[config.mk]
export PLATFORM = ihp-sg13g2
export DESIGN_NAME = flit_output_arbiter_flat
export DESIGN_NICKNAME = d
export VERILOG_FILES = /design/src/rtl/flit_output_arbiter_if.sv /design/src/rtl/flit_output_arbiter.sv /design/src/flat_wrapper.sv
export SDC_FILE = /design/constraint.sdc
export NUM_CORES = 1
export LEC_CHECK = 0
export BUFFER_PORTS_ARGS = -buffer_cell sg13g2_buf_4
export CAP_MARGIN = 20
export CORE_MARGIN = 20
export CORE_UTILIZATION = 48
export DETAILED_ROUTE_END_ITERATION = 8
export GPL_ROUTABILITY_DRIVEN = 0
export PLACE_DENSITY = 0.89
export RECOVER_POWER = 100
export SYNTH_ARGS = -nofsm -noshare
export SYNTH_HDL_FRONTEND = slang
export SYNTH_SLANG_ARGS = --single-unit
export TNS_END_PERCENT = 5
[constraint.sdc]
create_clock -name clk -period 4.09 [get_ports clk]
set_input_delay 0.2045 -clock clk [delete_from_list [all_inputs] [get_ports clk]]
set_output_delay 0.2045 -clock clk [all_outputs]
set_load 0.005 [all_outputs]
[src/rtl/flit_output_arbiter_if.sv]
// -----------------------------------------------------------------------------
// flit_output_arbiter_if
//
// Purpose : Bundles the shared flit channel of one router output port: the N
//           upstream valid/ready flit inputs, the single downstream
//           valid/ready flit output, and the arbitration status.
//
// Signals :
//   in_data   [N*DATA_WIDTH] flit from input i at [i*DATA_WIDTH +: DATA_WIDTH]
//   in_valid  [N]            per-input valid
//   in_ready  [N]            per-input ready (driven by the arbiter)
//   out_data  [DATA_WIDTH]   forwarded flit
//   out_valid                output valid
//   out_ready                downstream ready
//   grant     [N]            one-hot owner of the output, 0 when idle
//   busy                     high while a packet holds the output
//
// Modports:
//   master : arbiter side (drives in_ready, out_*, grant, busy)
//   slave  : environment side (drives in_data, in_valid, out_ready)
// -----------------------------------------------------------------------------
interface flit_output_arbiter_if #(
    parameter int N          = 5,
    parameter int DATA_WIDTH = 32
);
    logic [N*DATA_WIDTH-1:0] in_data;
    logic [N-1:0]            in_valid;
    logic [N-1:0]            in_ready;
    logic [DATA_WIDTH-1:0]   out_data;
    logic                    out_valid;
    logic                    out_ready;
    logic [N-1:0]            grant;
    logic                    busy;

    modport master (
        input  in_data, in_valid, out_ready,
        output in_ready, out_data, out_valid, grant, busy
    );

    modport slave (
        output in_data, in_valid, out_ready,
        input  in_ready, out_data, out_valid, grant, busy
    );
endinterface

[src/rtl/flit_output_arbiter.sv]
// -----------------------------------------------------------------------------
// flit_output_arbiter
//
// Purpose : Wormhole output-port arbiter. Shares one valid/ready flit channel
//           between N inputs. A packet is granted round-robin on its head
//           flit and keeps the output until its tail flit has transferred.
//           Flit type lives in the top two bits: 1 head, 2 body, 3 tail,
//           0 is treated as body.
//
// Ports   :
//   clk   rising-edge clock
//   rst   asynchronous active-low reset
//   bus   flit_output_arbiter_if.master (inputs, output, grant, busy)
//
// Build option:
//   ARB_OUTPUT_REG_EN  undefined -> combinational pass-through from the
//                      granted input to the output (zero latency).
//                      defined   -> 2-entry skid buffer between the mux and
//                      the output; in_ready comes only from registered
//                      state, one extra cycle of flit latency.
//
// State | meaning
// ------+---------------------------------------------------------------
// IDLE  | no owner; head-flit requests are arbitrated, nothing transfers
// LOCKED| granted input streams flits until its tail flit transfers
// -----------------------------------------------------------------------------
module flit_output_arbiter #(
    parameter int N          = 5,
    parameter int DATA_WIDTH = 32
) (
    input  logic                   clk,
    input  logic                   rst,
    flit_output_arbiter_if.master  bus
);

    localparam int PW = (N > 1) ? $clog2(N) : 1;

    localparam logic [1:0] FT_HEAD = 2'd1;
    localparam logic [1:0] FT_TAIL = 2'd3;

    typedef enum logic {
        ST_IDLE   = 1'b0,
        ST_LOCKED = 1'b1
    } state_t;

    state_t          r_state, w_state_nxt;
    logic [PW-1:0]   r_rr_ptr, w_rr_ptr_nxt;
    logic [PW-1:0]   r_gidx, w_gidx_nxt;
    logic [N-1:0]    r_grant, w_grant_nxt;
    logic            r_busy, w_busy_nxt;

    logic [N-1:0]    w_req;
    logic            w_any_req;
    logic [PW-1:0]   w_winner;

    logic [DATA_WIDTH-1:0] w_src_data;
    logic            w_src_valid;
    logic            w_src_ready;
    logic            w_src_xfer;
    logic            w_src_tail;

    // ------------------------------------------------------------------
    // Head-flit requests (only meaningful while IDLE)
    // ------------------------------------------------------------------
    always_comb begin
        w_req = '0;
        for (int i = 0; i < N; i++) begin
            w_req[i] = bus.in_valid[i] &&
                       (bus.in_data[i*DATA_WIDTH + DATA_WIDTH - 2 +: 2] == FT_HEAD);
        end
    end

    // First requester at or after rr_ptr, wrapping modulo N.
    always_comb begin
        int idx;
        idx       = 0;
        w_any_req = 1'b0;
        w_winner  = '0;
        for (int j = 0; j < N; j++) begin
            idx = int'(r_rr_ptr) + j;
            if (idx >= N) begin
                idx = idx - N;
            end
            if (!w_any_req && w_req[idx]) begin
                w_any_req = 1'b1;
                w_winner  = PW'(idx);
            end
        end
    end

    // ------------------------------------------------------------------
    // Granted source
    // ------------------------------------------------------------------
    assign w_src_data  = bus.in_data[int'(r_gidx)*DATA_WIDTH +: DATA_WIDTH];
    assign w_src_valid = r_busy && bus.in_valid[r_gidx];
    assign w_src_xfer  = w_src_valid && w_src_ready;
    assign w_src_tail  = (w_src_data[DATA_WIDTH-1 -: 2] == FT_TAIL);

    // grant is zero while idle, so this also forces all in_ready low in IDLE.
    assign bus.in_ready = r_grant & {N{w_src_ready}};
    assign bus.grant    = r_grant;
    assign bus.busy     = r_busy;

    // ------------------------------------------------------------------
    // FSM
    // ------------------------------------------------------------------
    always_ff @(posedge clk or negedge rst) begin
        if (!rst) begin
            r_state  <= ST_IDLE;
            r_rr_ptr <= '0;
            r_gidx   <= '0;
            r_grant  <= '0;
            r_busy   <= 1'b0;
        end else begin
            r_state  <= w_state_nxt;
            r_rr_ptr <= w_rr_ptr_nxt;
            r_gidx   <= w_gidx_nxt;
            r_grant  <= w_grant_nxt;
            r_busy   <= w_busy_nxt;
        end
    end

    always_comb begin
        w_state_nxt  = r_state;
        w_rr_ptr_nxt = r_rr_ptr;
        w_gidx_nxt   = r_gidx;
        w_grant_nxt  = r_grant;
        w_busy_nxt   = r_busy;
        case (r_state)
            ST_IDLE: begin
                if (w_any_req) begin
                    w_state_nxt = ST_LOCKED;
                    w_gidx_nxt  = w_winner;
                    w_grant_nxt = {{(N-1){1'b0}}, 1'b1} << w_winner;
                    w_busy_nxt  = 1'b1;
                end
            end
            ST_LOCKED: begin
                // Head and body flits pass through; only a tail releases.
                if (w_src_xfer && w_src_tail) begin
                    w_state_nxt  = ST_IDLE;
                    w_grant_nxt  = '0;
                    w_busy_nxt   = 1'b0;
                    w_rr_ptr_nxt = (r_gidx == PW'(N-1)) ? '0 : r_gidx + PW'(1);
                end
            end
            default: begin
                w_state_nxt = ST_IDLE;
                w_grant_nxt = '0;
                w_busy_nxt  = 1'b0;
            end
        endcase
    end

`ifdef ARB_OUTPUT_REG_EN
    // ------------------------------------------------------------------
    // Output skid buffer. in_ready depends only on the registered fill
    // level, breaking the out_ready -> in_ready path. Two entries keep one
    // flit per cycle flowing while a stall propagates back by a cycle.
    // The slice drains on its own, so a new grant may start while the
    // previous tail is still queued here; FIFO order keeps packets intact.
    // ------------------------------------------------------------------
    logic [DATA_WIDTH-1:0] r_skid_data [2];
    logic                  r_wr_ptr;
    logic                  r_rd_ptr;
    logic [1:0]            r_count;
    logic                  w_pop;

    assign w_src_ready = (r_count != 2'd2);
    assign w_pop       = (r_count != 2'd0) && bus.out_ready;

    always_ff @(posedge clk or negedge rst) begin
        if (!rst) begin
            for (int k = 0; k < 2; k++) begin
                r_skid_data[k] <= '0;
            end
            r_wr_ptr <= 1'b0;
            r_rd_ptr <= 1'b0;
            r_count  <= 2'd0;
        end else begin
            if (w_src_xfer) begin
                r_skid_data[r_wr_ptr] <= w_src_data;
                r_wr_ptr              <= ~r_wr_ptr;
            end
            if (w_pop) begin
                r_rd_ptr <= ~r_rd_ptr;
            end
            case ({w_src_xfer, w_pop})
                2'b10:   r_count <= r_count + 2'd1;
                2'b01:   r_count <= r_count - 2'd1;
                default: r_count <= r_count;
            endcase
        end
    end

    assign bus.out_valid = (r_count != 2'd0);
    assign bus.out_data  = (r_count != 2'd0) ? r_skid_data[r_rd_ptr] : '0;
`else
    // Pass-through: output follows the granted input combinationally.
    assign w_src_ready   = bus.out_ready;
    assign bus.out_valid = w_src_valid;
    assign bus.out_data  = r_busy ? w_src_data : '0;
`endif

endmodule
[src/flat_wrapper.sv]
// flat-port wrapper written by rule: the top's interface ports become plain ports
module flit_output_arbiter_flat 
#(
    parameter int N          = 5,
    parameter int DATA_WIDTH = 32
)
  (clk, rst, bus_in_data, bus_in_valid, bus_out_ready, bus_in_ready, bus_out_data, bus_out_valid, bus_grant, bus_busy);
  flit_output_arbiter_if #(.N(N), .DATA_WIDTH(DATA_WIDTH)) bus_i ();
  input  logic clk;
  input  logic rst;
  input wire logic [$bits(bus_i.in_data)-1:0] bus_in_data;
  input wire logic [$bits(bus_i.in_valid)-1:0] bus_in_valid;
  input wire logic [$bits(bus_i.out_ready)-1:0] bus_out_ready;
  output wire logic [$bits(bus_i.in_ready)-1:0] bus_in_ready;
  output wire logic [$bits(bus_i.out_data)-1:0] bus_out_data;
  output wire logic [$bits(bus_i.out_valid)-1:0] bus_out_valid;
  output wire logic [$bits(bus_i.grant)-1:0] bus_grant;
  output wire logic [$bits(bus_i.busy)-1:0] bus_busy;
  assign bus_i.in_data = bus_in_data;
  assign bus_i.in_valid = bus_in_valid;
  assign bus_i.out_ready = bus_out_ready;
  assign bus_in_ready = bus_i.in_ready;
  assign bus_out_data = bus_i.out_data;
  assign bus_out_valid = bus_i.out_valid;
  assign bus_grant = bus_i.grant;
  assign bus_busy = bus_i.busy;
  flit_output_arbiter #(.N(N), .DATA_WIDTH(DATA_WIDTH)) u_core (.clk(clk), .rst(rst), .bus(bus_i));
endmodule
# ---- Yosys cells after proc, flatten, opt, wreduce, memory -nomap -nowiden
# Index checks and enable logic that the tools add are counted.
# Widths: inputs -> output; s select.
dict set report word_totals {
  inputBits 168
  regBits 13
  out_inout_bits 44
  word_cells 101
}
dict set report op_classes {
  n_eq_ne 9
  add_sub_neg 10
  reduce_logical 19
  n_bitwise 2
  magnitude_cmp 11
  shift 2
  n_mux 43
}
# cell n
set op_table {}
lappend op_table {{$mux 32} 6}
lappend op_table {{$lt 32x5->1 const B} 5}
lappend op_table {{$shiftx 160x9->32} 1}
lappend op_table {{$ge 32x4->1 const B} 4}
lappend op_table {{$sub 32x4->32 const B} 4}
lappend op_table {{$mux 1} 20}
lappend op_table {{$bmux 1 s3} 6}
lappend op_table {{$mux 3} 6}
lappend op_table {{$logic_and 1x1->1} 12}
lappend op_table {{$eq 2x1->1 const B} 5}
lappend op_table {{$mux 5} 2}
lappend op_table {{$pmux 5 s2} 1}
lappend op_table {{$add 3x2->4 const B} 2}
lappend op_table {{$reduce_and 2->1} 3}
lappend op_table {{$and 5x5->5} 1}
lappend op_table {{$shl 1x3->5 const A} 1}
lappend op_table {{$add 3x1->4 const B} 1}
lappend op_table {{$add 3x3->4 const B} 1}
lappend op_table {{$logic_not 1->1} 4}
lappend op_table {{$lt 3x4->1 const B} 1}
lappend op_table {{$pmux 1 s2} 2}
lappend op_table {{$sub 3x3->4 const B} 1}
lappend op_table {{$add 3x1->3 const B} 1}
lappend op_table {{$eq 3x3->1 const B} 1}
lappend op_table {{other kinds (5)} 5}

# ---- Depth between registers and ports, before layout
# Gate-level depths: netlist (run 1).
dict set report logic_depth {
  word_depth 21
  mapped_depth 12
  ltp_nobuf 8
}

# ---- Least setup slack after synthesis (run 1)
# OpenSTA, ideal clock, no wires.
dict set report synth_path {
  kind {input -> register}
  from {in bus_in_data[127]}
  to {reg u_core.r_grant[0] (netlist: u_core.bus.grant[0])}
  stages 11
  setup_time_ns 0.129
  setup_slack_ns 2.507
  arrival_time_ns 1.454
  path_buffers 3
  required_time_ns 3.961
  path_cell_list {nand3b_1 -> buf_2 -> or2_1 -> a221oi_1 -> a21o_1 -> a221oi_1 -> buf_4 -> a221oi_1 -> buf_2 -> nand4_1 -> o21ai_1}
}
dict set report synth_via {
  elab_chain_len 21
  word_cells_on_any_way 44
  classes_between {eq/ne: 4; shift: 2; mux: 27; reduce/logical: 11}
}
# element line_no
set synth_rtl {}
lappend synth_rtl {{start: declaration} flat_wrapper.sv:11} ;# input wire logic [$bits(bus_i.in_data)-1:0] bus_in_data;
lappend synth_rtl {{$eq 2x1->1} flit_output_arbiter.sv:69} ;# (bus.in_data[i*DATA_WIDTH + DATA_WIDTH - 2 +: 2] == FT_HEAD);
lappend synth_rtl {{$logic_and 1x1->1} flit_output_arbiter.sv:68} ;# w_req[i] = bus.in_valid[i] &&
lappend synth_rtl {{$bmux 1 s3} flit_output_arbiter.sv:84} ;# if (!w_any_req && w_req[idx]) begin
lappend synth_rtl {{$mux 1 (implied by the code) (2 in series)} flit_output_arbiter.sv:84}
lappend synth_rtl {{$mux 1} flit_output_arbiter.sv:84}
lappend synth_rtl {{$logic_not 1->1} flit_output_arbiter.sv:84}
lappend synth_rtl {{$logic_and 1x1->1} flit_output_arbiter.sv:84}
lappend synth_rtl {{$mux 1} flit_output_arbiter.sv:84}
lappend synth_rtl {{(+4 left out)} --}
lappend synth_rtl {{$logic_and 1x1->1} flit_output_arbiter.sv:84}
lappend synth_rtl {{$mux 1} flit_output_arbiter.sv:84}
lappend synth_rtl {{$logic_not 1->1} flit_output_arbiter.sv:84}
lappend synth_rtl {{$logic_and 1x1->1} flit_output_arbiter.sv:84}
lappend synth_rtl {{$mux 3} flit_output_arbiter.sv:84}
lappend synth_rtl {{$shl 1x3->5} flit_output_arbiter.sv:134} ;# w_grant_nxt = {{(N-1){1'b0}}, 1'b1} << w_winner;
lappend synth_rtl {{$mux 5} flit_output_arbiter.sv:131} ;# if (w_any_req) begin
lappend synth_rtl {{$pmux 5 s2} flit_output_arbiter.sv:129} ;# case (r_state)
lappend synth_rtl {{end signal: assignment} flit_output_arbiter.sv:118} ;# r_grant <= w_grant_nxt;
lappend synth_rtl {{end: declaration} flit_output_arbiter.sv:49} ;# logic [N-1:0] r_grant, w_grant_nxt;
# Parallel ways exist; a longest one is shown, timed or not. The select of a mux whose other input is x is not followed.
# A chain may end at the register's enable or synchronous reset.

# ---- Worst setup path in the final report (run 1)
dict set report layout_path {
  from {reg u_core.r_rr_ptr[2]}
  to {reg u_core.r_grant[0] (netlist: u_core.bus.grant[0])}
}
dict set report layout_via {
  elab_chain_len 21
  word_cells_on_any_way 57
  classes_between {add/sub: 9; order compare: 5; eq/ne: 1; shift: 1; mux: 32; reduce/logical: 9}
}
# element line_no
set layout_rtl {}
lappend layout_rtl {{start: declaration} flit_output_arbiter.sv:47} ;# logic [PW-1:0] r_rr_ptr, w_rr_ptr_nxt;
lappend layout_rtl {{start signal: assignment} flit_output_arbiter.sv:116} ;# r_rr_ptr <= w_rr_ptr_nxt;
lappend layout_rtl {{parallel branches: the longest is 21 deep, another holds $sub 32x4->32} --}
# Parallel ways; which one is timed is not known. The select of a mux whose other input is x is not followed.

==> metrics.md, run 1 <==
| Metric | Value |
|---|---|
| Run status | `finished clean` |
| Initial antenna violation count | `0` |
| Vias | `3640` |
| Setup Skew | `0.00428 ns` |
| Cell count after synthesis | `327` |
| First-pass GRT wire length | `28900 um` |
| Pins over their fanout limit | `0` |
| # fillers | `389` |
| Area leader, netlist | `mux4_1` |
| Clock root buffer | `buf_4` |
| Vias in the first global route | `3286` |
| I/O Buffers | `211` |
| Setup_tns | `0 ns` |
| Actual slew at the worst max-slew pin | `0.405 ns` |
| Die height | `137 um` |
| Mean Syn Cell Area | `13.9 sq um` |
| Power density cells | `197 nW/um^2` |
| Final setup viols | `0` |
| Placed Cells incl. Taps | `541` |
| HPWL Detailed | `between 15000 and 20000 um` |
| Die X | `137 um` |
| Leak pwr | `0.166 uW` |
| DR pass1 iterations | `4` |
| Uppermost layer routed | `Metal5` |
| GR Util All Layers | `14.1%` |
| Fmax | `roughly 440 MHz` |
| Core Footprint | `between 9000 and 10000 sq um` |
| Register Area | `637 sq um` |
| Peak VDD IR | `0.00203 V` |
| Unrepaired setup endpoints after global routing | `no` |
| Cts repair resizes | `0` |
| Wirelength per Cell | `37.8 um` |
| DRT iter0 DRCs | `369` |
| MaxCap Viol Count | `0` |
| Setup CP Type | `reg2reg` |
| Num CTS Buffers | `3` |
| Starting Density | `49.6%` |
| Clock Latency Late Sink | `0.18 ns` |
| Antenna viol nets, final | `0` |
| Layout Nets | `714` |
| Final min period | `2.28 ns` |
| Fin Hold WS | `about 0.31 ns` |
| CP endpoint kind | `flip-flop` |
| Ys flop type | `dfrbpq_1` |
| Cell area after layout | `7600 sq um` |
| Worst hold-check path type | `reg2reg` |
| I/O Pins | `212` |
| WL final | `20600 um` |
| Tapcells | `0` |
| Die area | `18900 sq um` |
| Synth Net Count | `495` |
| Layout overhead on the synthesized area | `67.1%` |
| Setup crit start kind | `flip-flop` |
| Synth top cells by count | `nor2_1, a22oi_1, mux4_1` |
| CP Data Arrival Time | `2.32 ns` |
| Largest net degree at the start of global routing | `9` |
| Seq cells post-synth | `13` |
| Core Util, Final | `83.0%` |
| H-Tree Level Count | `1` |
| Post-Syn Area | `4550 sq um` |
| Final slew viol count | `0` |
| Netlist cell types | `32` |
| Area of the multi-input gates | `3510 sq um` |
| Post-route DRC | `0` |
| Std cell rows | `25` |
| Worst slew margin | `~84%` |
| Vias per cell | `6.68` |
| Synth area leaders | `mux4_1, dfrbpq_1, a22oi_1` |
| Metal3 Routed Length | `around 9000 um` |
| Hold buffer count at cts | `0` |
| Worst-path maximum fanout | `7` |
| Ant diodes | `0` |
| Cell Count, Final, Fillers Out | `545` |
| Req. time, crit path | `4.13 ns` |
| Final Cycle Share | `a little under three fifths` |
| Metal4 routed WL | `1250 um` |
| Area share of the largest cell type after synthesis | `between 20% and 30%` |
| CTS tree | `done` |
| Total gr overflow | `0` |
| Seq/Total Area, Yosys | `14.0%` |
| Max clock buf depth | `2` |
| Wire length on Metal2 | `10100 um` |
| Cell with the most instances after synthesis | `nor2_1` |
| Share of cells above drive strength 1 | `31.6%` |
| Clock-pin slew on the worst setup and hold paths | `0.05 ns` |
| Yosys Warn Count | `1` |
| Postcts setup bufs | `0` |
| CTS sink cnt | `13` |
| Fin. Hold Viols | `0` |
| Placed cell areas | `between 7000 and 8000 sq um` |
-- worst paths after layout --
path                                     start                   to  slack [ns]  cells past startpoint
setup / recovery            u_core.r_rr_ptr[2]  u_core.bus.grant[0]        1.81                     10
hold / removal             u_core.bus.grant[4]  u_core.bus.grant[4]        0.31                      2
setup reg to reg            u_core.r_rr_ptr[2]  u_core.bus.grant[0]        1.81                     10
hold reg to reg            u_core.bus.grant[4]  u_core.bus.grant[4]        0.31                      2
max in group asynchronous                  rst      u_core.bus.busy        3.45                      2
min in group asynchronous                  rst  u_core.bus.grant[0]        0.32                      1
-- sequential cells by signal, indices dropped and copies added (netlist names) --
signal / count
u_core.bus.grant: 5
u_core.r_gidx: 3
u_core.r_state: 1
u_core.bus.busy: 1
u_core.r_rr_ptr: 3
-- where the power goes --
part / total (uW) / internal, uW / switching (uW)
clock network: 54.5 / 27.8 / 26.7
logic: 1170 / 614 / 553
registers: 278 / 240 / 37.9
total: 1500 / 882 / 618
-- routing by layer --
layer / vias up / track usage (%)
Metal5: - / 0
Metal4: 4 / 0.887
Metal3: 208 / 21.6
Metal2: 1710 / 36.0
Metal1: 1718 / -
-- critical path: stages (launching register included) --
cell	delay [ns]
dfrbpq_1	0.24
buf_1	0.18
nand2b_1	0.19
nor2_1	0.10
a221oi_1	0.34
nand3_1	0.16
a221oi_1	0.35
a21o_1	0.25
buf_1	0.16
nand3_1	0.11
o21ai_1	0.06
-- cells by family after synthesis --
group | Yosys count | synth area share, %
simple gates | 125 | 24.5
flops | 13 | 14.0
xor+xnor | 3 | 0.958
compound gates | 96 | 22.5
buf+inv | 51 | 8.86
mux | 39 | 29.2
-- area by class of cell --
type	instances	area share, %
multi-input cells	263	46.2
repair buffers	253	43.9
flip-flops and latches	13	8.38
inverters	12	0.883
clock buffers	3	0.573
clock inverters	1	0.0716
-- cells in the final DEF (no fill, tap or decap) --
| cell | netlist | layout |
|---|---|---|
| a21o_1 | 8 | 8 |
| a21oi_1 | 13 | 13 |
| a221oi_1 | 10 | 10 |
| a22oi_1 | 39 | 39 |
| and2_1 | 13 | 13 |
| and3_1 | 4 | 4 |
| and4_1 | 1 | 1 |
| buf_1 | 29 | 46 |
| buf_4 | 1 | 169 |
| dfrbpq_1 | 13 | 13 |
| dlygate4sd2_1 | 0 | 41 |
| inv_1 | 11 | 12 |
| inv_2 | 1 | 1 |
| mux2_1 | 8 | 8 |
| mux4_1 | 31 | 31 |
| nand2_1 | 15 | 15 |
| nand2b_1 | 3 | 3 |
| nand2b_2 | 1 | 1 |
| nand3_1 | 14 | 14 |
| nand3b_1 | 6 | 6 |
| nand4_1 | 5 | 5 |
| nor2_1 | 41 | 41 |
| nor2b_1 | 7 | 7 |
| nor2b_2 | 1 | 1 |
| nor3_1 | 5 | 5 |
| o21ai_1 | 26 | 26 |
| or2_1 | 4 | 4 |
| or3_1 | 3 | 3 |
| or4_1 | 2 | 2 |
| xnor2_1 | 2 | 2 |
| xor2_1 | 1 | 1 |
-- metrics by stage --
| step | worst slack (ns) | total power [uW] |
|---|---|---|
| 6_report | 1.81 | 1500 |
| 5_1_grt | 1.71 | 1570 |
| 4_1_cts | 1.86 | 1540 |
| 3_5_place_dp | 1.89 | 1480 |
| 3_3_place_gp | 2.04 | 1450 |
| 2_1_floorplan | 2.51 | 1010 |
Power figures use the tool's default switching activity.
==> run 2: changes to the inputs <==
- CORE_UTILIZATION: 48 -> 45
- PLACE_DENSITY: 0.89 -> 0.84
- clock period: 4.09 -> 2.15 ns (I/O delays scaled with it)
==> run 2 against run 1 <==
  * Combinational power grew 88%
  * Non-clock buffer count down 1
  * First-iteration DRC count up 6.8%
  * Power grew 89%
  * Final cell count is 0.18% lower
  * Utilization decreased by 3.0 points
  * Sequential share of layout area barely moved
  * Sequential cell count stayed put
  * Highest routed layer unchanged
  * Design area shrank 0.31%
  * Largest cell class unchanged
  * Sequential power rose by 89%
  * Die area grew 4.7%
  * Routed wire length shrank 0.94%
  * Critical endpoint unchanged
==> metrics.md, run 2 (synthesis gave the netlist of run 1 again) <==
| Metric | Value |
|---|---|
| Run status | `finished clean` |
| Crit Reg-Reg Endpoint | `u_core.bus.grant[0]` |
| CTS tree | `done` |
| I/O Pins | `approximately 210` |
| Worst path depth | `10` |
| I/O Buffers | `roughly 210` |
| Starting Density | `48.0%` |
| Placed cell areas | `between 7000 and 8000 sq um` |
| Worst-path maximum fanout | `8` |
| CTS sink cnt | `13` |
| Unrepaired setup endpoints after global routing | `no` |
| Fmax | `502 MHz` |
| Ant diodes | `0` |
| CP Data Arrival Time | `2.04 ns` |
| GR peak layer | `Metal2` |
| Slowest stage delay, CP | `0.33 ns` |
| GR Util All Layers | `13.6%` |
| Clock Latency Late Sink | `0.18 ns` |
| Worst path most repeated cell | `nand3_1` |
| Vias | `3675` |
| Std cell rows | `25` |
| Metal2 Use GR | `35.1%` |
| Commonest non-fill, non-tap cell in the layout | `buf_4` |
| DR pass1 iterations | `4` |
| Sw frac | `41.1%` |
| Vias in the first global route | `3424` |
| Metal3 Use GR | `~20%` |
| Die X | `141 um` |
| Sw power | `1160 uW` |
| Core Footprint | `around 9500 sq um` |
| Wirelength per Cell | `between 30 and 40 um` |
| Leak pwr | `around 0.19 uW` |
| Clock group share of total power | `3.8%` |
| Crit path max-delay cell type | `a221oi_1` |
| Final slew viol count | `0` |
| Setup Skew | `0.00617 ns` |
| HPWL Detailed | `around 19000 um` |
| CP endpoint kind | `flip-flop` |
| Die height | `between 100 and 150 um` |
| Clock root buffer | `buf_4` |
| WL final | `a little over 20000 um` |
| Crit Reg-Reg Startpoint | `u_core.r_rr_ptr[2]` |
| R2R Setup Slk | `0.16 ns` |
| Setup crit start kind | `flip-flop` |
| Initial antenna violation count | `0` |
| First-pass GRT wire length | `28700 um` |
| Antenna viol nets, final | `0` |
| Post-route DRC | `0` |
| Fin. Hold Viols | `0` |
| Crit path max-delay family | `compound AO/OA/AOI/OAI gates` |
| Worst hold-check path type | `in2async` |
| H-Tree Level Count | `1` |
| Int Power | `1670 uW` |
| Largest net degree at the start of global routing | `9` |
| Setup_tns | `0 ns` |
| Tapcells | `0` |
| MaxCap Viol Count | `0` |
| Flop pwr share | `18.6%` |
| Final Cycle Share | `92.7%` |
| Pins over their fanout limit | `0` |
| Crit path cell chain | `buf_2, nor2b_2, mux2_1, a21oi_1, nand3_1, a221oi_1, a21o_2, buf_1, nand3_1, o21ai_1` |
| Worst slew margin | `84.0%` |
| Num CTS Buffers | `3` |
| Cell area after layout | `~7600 sq um` |
| Actual slew at the worst max-slew pin | `0.400 ns` |
| Max clock buf depth | `2` |
| Share of cells above drive strength 1 | `about a third` |
| Vias per cell | `6.76` |
| Metal4 Track Usage GR | `0.715%` |
| Power density cells | `roughly 370 nW/um^2` |
| Layout Nets | `713` |
| Largest register FFs | `5` |
| Total gr overflow | `0` |
| Gate power share | `77.7%` |
| Layout overhead on the synthesized area | `66.6%` |
| Final min period | `1.99 ns` |
| Crit path buffers/inverters | `2` |
| Peak VDD IR | `0.00479 V` |
| Commonest non-fill, non-tap cells in the layout | `buf_4, buf_1, nor2_1` |
| Setup CP Type | `reg2reg` |
| Final setup viols | `0` |
| Die area | `19800 sq um` |
| Req. time, crit path | `2.19 ns` |
| DRT iter0 DRCs | `between 300 and 400` |
| Number of cells on the worst reg-to-reg path | `10` |
| Clock-pin slew on the worst setup and hold paths | `0.05 ns` |
[run 2: changes by cell type in the layout (fill, tap and decap cells not counted)]
cell,change
dlygate4sd2_1,-3
buf_2,+2
a21o_1,-1
a21o_2,+1
[run 2: worst max path at each step]
stage	startpoint	end	slack, ns
6_report	u_core.r_rr_ptr[2]	u_core.bus.grant[0]	0.16
5_1_grt	u_core.r_rr_ptr[1]	u_core.bus.grant[0]	0.01
4_1_cts	u_core.r_rr_ptr[2]	u_core.bus.grant[0]	0.09
3_5_place_dp	u_core.r_rr_ptr[2]	u_core.bus.grant[0]	0.12
3_3_place_gp	u_core.r_rr_ptr[2]	u_core.bus.grant[3]	0.26
2_1_floorplan	u_core.r_rr_ptr[0]	u_core.bus.grant[0]	0.58
[run 2: final cells by class]
cell class / count / area, sq um
Inverter: 12 / 67.1
Sequential cell: 13 / 637
Clock buffer: 3 / 43.5
Clock inverter: 1 / 5.44
Timing Repair Buffer: 252 / 3310
Multi-Input combinational cell: 263 / 3510
Fill cell: 404 / 1900
[run 2: power by group through the flow]
stage,clock (uW),combinational [uW],sequential [uW]
after floorplan,0,1430,495
after global placement,0,2220,531
after detailed placement,0,2270,532
after CTS,108,2280,527
after global routing,116,2340,533
final,107,2200,525
[run 2: metal layers]
metal	up-vias	wire length, um
Metal5	-	11
Metal4	2	1290
Metal1	1721	-
Metal2	1743	10000
Metal3	209	9100
[run 2: metrics by stage]
step                      worst slack (ns)  util (%)  hold slack, ns  instances  total power, uW
after global routing                0.0129      79.9           0.218        544             2990
after global placement               0.261      79.9           0.296        540             2750
after CTS                           0.0878      80.4           0.128        544             2910
after floorplan                      0.583         -           0.205        327             1920
final                                0.156      79.9           0.215        544             2830
after detailed placement             0.118      79.9           0.300        540             2800
[run 2: worst register-to-register path: cells and delay by family (launching register included)]
family                 cells  stage delay [ns]
AO/OA/AOI/OAI              4             0.79
AND/OR/NAND/NOR            3             0.35
buffers and inverters      2             0.31
flip-flops                 1             0.27
multiplexers               1             0.15
[run 2: repair_timing]
action / 4_1_cts / 5_1_grt
resized for setup: 0 / 2
hold buffers: 0 / 0
setup endpoints to repair: 0 / 4
setup buffers: 0 / 0
==> run 3: changes to the inputs <==
- ABC_AREA: default -> 1
- CORE_UTILIZATION: 45 -> 42
- PLACE_DENSITY: 0.84 -> 0.83
==> run 3 against run 2 <==
  * Sequential cell count did not move
  * Area after synthesis is 15% lower
  * Worst hold slack got worse by 0.0096 ns
  * Count of clock-buffer cells in the layout did not move
==> metrics.md, run 3 <==
| Metric | Value |
|---|---|
| Run status | `finished clean` |
| Setup crit start kind | `flip-flop` |
| Crit path max-delay family | `simple AND/OR/NAND/NOR gates` |
| Leak pwr | `0.161 uW` |
| Ant diodes | `0` |
| Sw frac | `50.3%` |
| Num CTS Buffers | `3` |
| Worst slew margin | `87.3%` |
| Seq cells post-synth | `13` |
| Pins over their fanout limit | `0` |
| MaxCap Viol Count | `0` |
| CTS tree | `done` |
| Gate power share | `81.2%` |
| Yosys Warn Count | `1` |
| Setup CP Type | `reg2reg` |
| Synth Net Count | `about 560` |
| Tapcells | `0` |
| Cell with the most instances after synthesis | `nand2_1` |
| DR pass1 iterations | `5` |
| Max clock buf depth | `2` |
| CP endpoint kind | `flip-flop` |
| Crit path buffers/inverters | `2` |
| Req. time, crit path | `2.19 ns` |
| DRT iter0 DRCs | `approximately 460` |
| Post-Syn Area | `3890 sq um` |
| Flop pwr share | `15.7%` |
| Fin. Hold Viols | `0` |
| Area leader, netlist | `a22oi_1` |
| Cell area after layout | `7090 sq um` |
| GR Util All Layers | `13.7%` |
| Vias per cell | `6.23` |
| Clock Latency Late Sink | `between 0.15 and 0.2 ns` |
| Unrepaired setup endpoints after global routing | `no` |
| Final Cycle Share | `92.7%` |
| Die X | `between 100 and 150 um` |
| Core Footprint | `8710 sq um` |
| Final slew viol count | `0` |
| Clock group share of total power | `3.2%` |
| Wirelength per Cell | `30.1 um` |
| Final min period | `1.99 ns` |
| Mean Syn Cell Area | `slightly below 10 sq um` |
| Area share of the largest cell type after synthesis | `between 20% and 30%` |
| Die area | `18600 sq um` |
| Final setup viols | `0` |
| Actual slew at the worst max-slew pin | `0.318 ns` |
| Crit path max-delay cell type | `dfrbpq_1` |
| Fmax | `502 MHz` |
| Post-route DRC | `0` |
| Cell count after synthesis | `396` |
| Vias | `roughly 3900` |
| Seq/Total Area, Yosys | `16.4%` |
| Layout overhead on the synthesized area | `82.4%` |
| Std cell rows | `24` |
| Sw power | `1630 uW` |
| I/O Pins | `212` |
| Clock-pin slew on the worst setup and hold paths | `0.05 ns` |
| HPWL Detailed | `17000 um` |
| Setup Skew | `0.00367 ns` |
| Die height | `about 140 um` |
| Cell Count, Final, Fillers Out | `around 630` |
| Netlist cell types | `22` |
| Initial antenna violation count | `0` |
| Vias in the first global route | `about 3700` |
| Placed Cells incl. Taps | `620` |
| Worst hold-check path type | `in2async` |
| Setup slack after layout | `0.156 ns` |
| Antenna viol nets, final | `0` |
| H-Tree Level Count | `1` |
| Worst-path maximum fanout | `7` |
| Setup_tns | `0 ns` |
| Largest net degree at the start of global routing | `9` |
| First-pass GRT wire length | `around 27000 um` |
| I/O Buffers | `211` |
| Share of cells above drive strength 1 | `28.5%` |
| Crit path cell chain | `xor2_1, buf_2, nor2_1, a21oi_1, nand2_1, nor2b_1, nor2_1, nand4_1, nor2_1, nor2_2, nor2_2, inv_1, o21ai_1` |
| Int Power | `1610 uW` |
| Worst path most repeated cell | `nor2_1` |
| Synth top cells by count | `nand2_1, a22oi_1, nor2_1` |
| CTS sink cnt | `13` |
| Slowest stage delay, CP | `0.29 ns` |
| CP Data Arrival Time | `2.04 ns` |
| Starting Density | `44.6%` |
| Placed cell areas | `7050 sq um` |
| Synth area leaders | `a22oi_1, nand2_1, dfrbpq_1` |
| Peak VDD IR | `0.00725 V` |
| Largest register FFs | `5` |
| Setup WS pre-CTS | `0.201 ns` |
| Commonest non-fill, non-tap cell in the layout | `buf_4` |
| WL final | `18900 um` |
| Clock root buffer | `buf_4` |
| Layout Nets | `slightly below 800` |
| Power density cells | `456 nW/um^2` |
| Ys flop type | `dfrbpq_1` |
| Total gr overflow | `0` |
| Commonest non-fill, non-tap cells in the layout | `buf_4, nand2_1, a22oi_1` |
[run 3: layout make-up]
cell class / instances / area [sq um]
inverters: 35 / 200
flip-flops and latches: 13 / 637
multi-input cells: 327 / 2900
clock inverters: 1 / 5.44
fillers: 403 / 1620
repair buffers: 248 / 3310
clock buffers: 3 / 43.5
[run 3: what timing repair did]
action | in CTS | in global routing
endpoints found under the setup margin | 0 | 1
setup buffers | 0 | 3
resized for setup | 0 | 0
hold buffers | 0 | 0
[run 3: power groups by stage]
stage	logic (uW)	registers (uW)	clock network, uW
after floorplan	1440	500	0
after global placement	2620	509	0
after detailed placement	2690	514	0
after CTS	2700	507	104
after global routing	2870	512	112
final	2630	507	102
[run 3: per-layer routing]
layer / track usage (%) / part of all wire [%] / up-vias / wire [um]
Metal5: 0 / 0.079 / - / 15
Metal4: 1.29 / 8.3 / 2 / 1580
Metal1: - / - / 1873 / -
Metal2: 34.3 / 47 / 1816 / 8840
Metal3: 20.9 / 45 / 218 / 8460
[run 3: cell families (layout without fill, tap and decap cells)]
group,after synthesis,after routing,share of synthesized area (%)
compound gates,123,123,33.2
xor+xnor,2,2,0.747
simple gates,202,202,40.6
buf+inv,56,287,9.06
flops,13,13,16.4
[run 3: final timing paths]
check	from	end	slack (ns)	depth (start not counted)
max in group asynchronous	rst	u_core.r_state	1.65	2
setup / recovery	u_core.r_rr_ptr[2]	u_core.bus.grant[1]	0.16	13
hold reg to reg	u_core.bus.grant[2]	u_core.bus.grant[2]	0.30	2
setup reg to reg	u_core.r_rr_ptr[2]	u_core.bus.grant[1]	0.16	13
min in group clk	u_core.bus.grant[2]	u_core.bus.grant[2]	0.30	2
hold / removal	rst	u_core.bus.grant[0]	0.21	1
[run 3: metrics by stage]
stage                     hold WS (ns)  util (%)  total power [uW]
after floorplan                  0.205         -              1940
after global placement           0.297      80.9              3130
after detailed placement         0.297      80.9              3200
after CTS                        0.124      81.5              3310
after global routing             0.210      81.4              3500
final                            0.206      81.4              3240
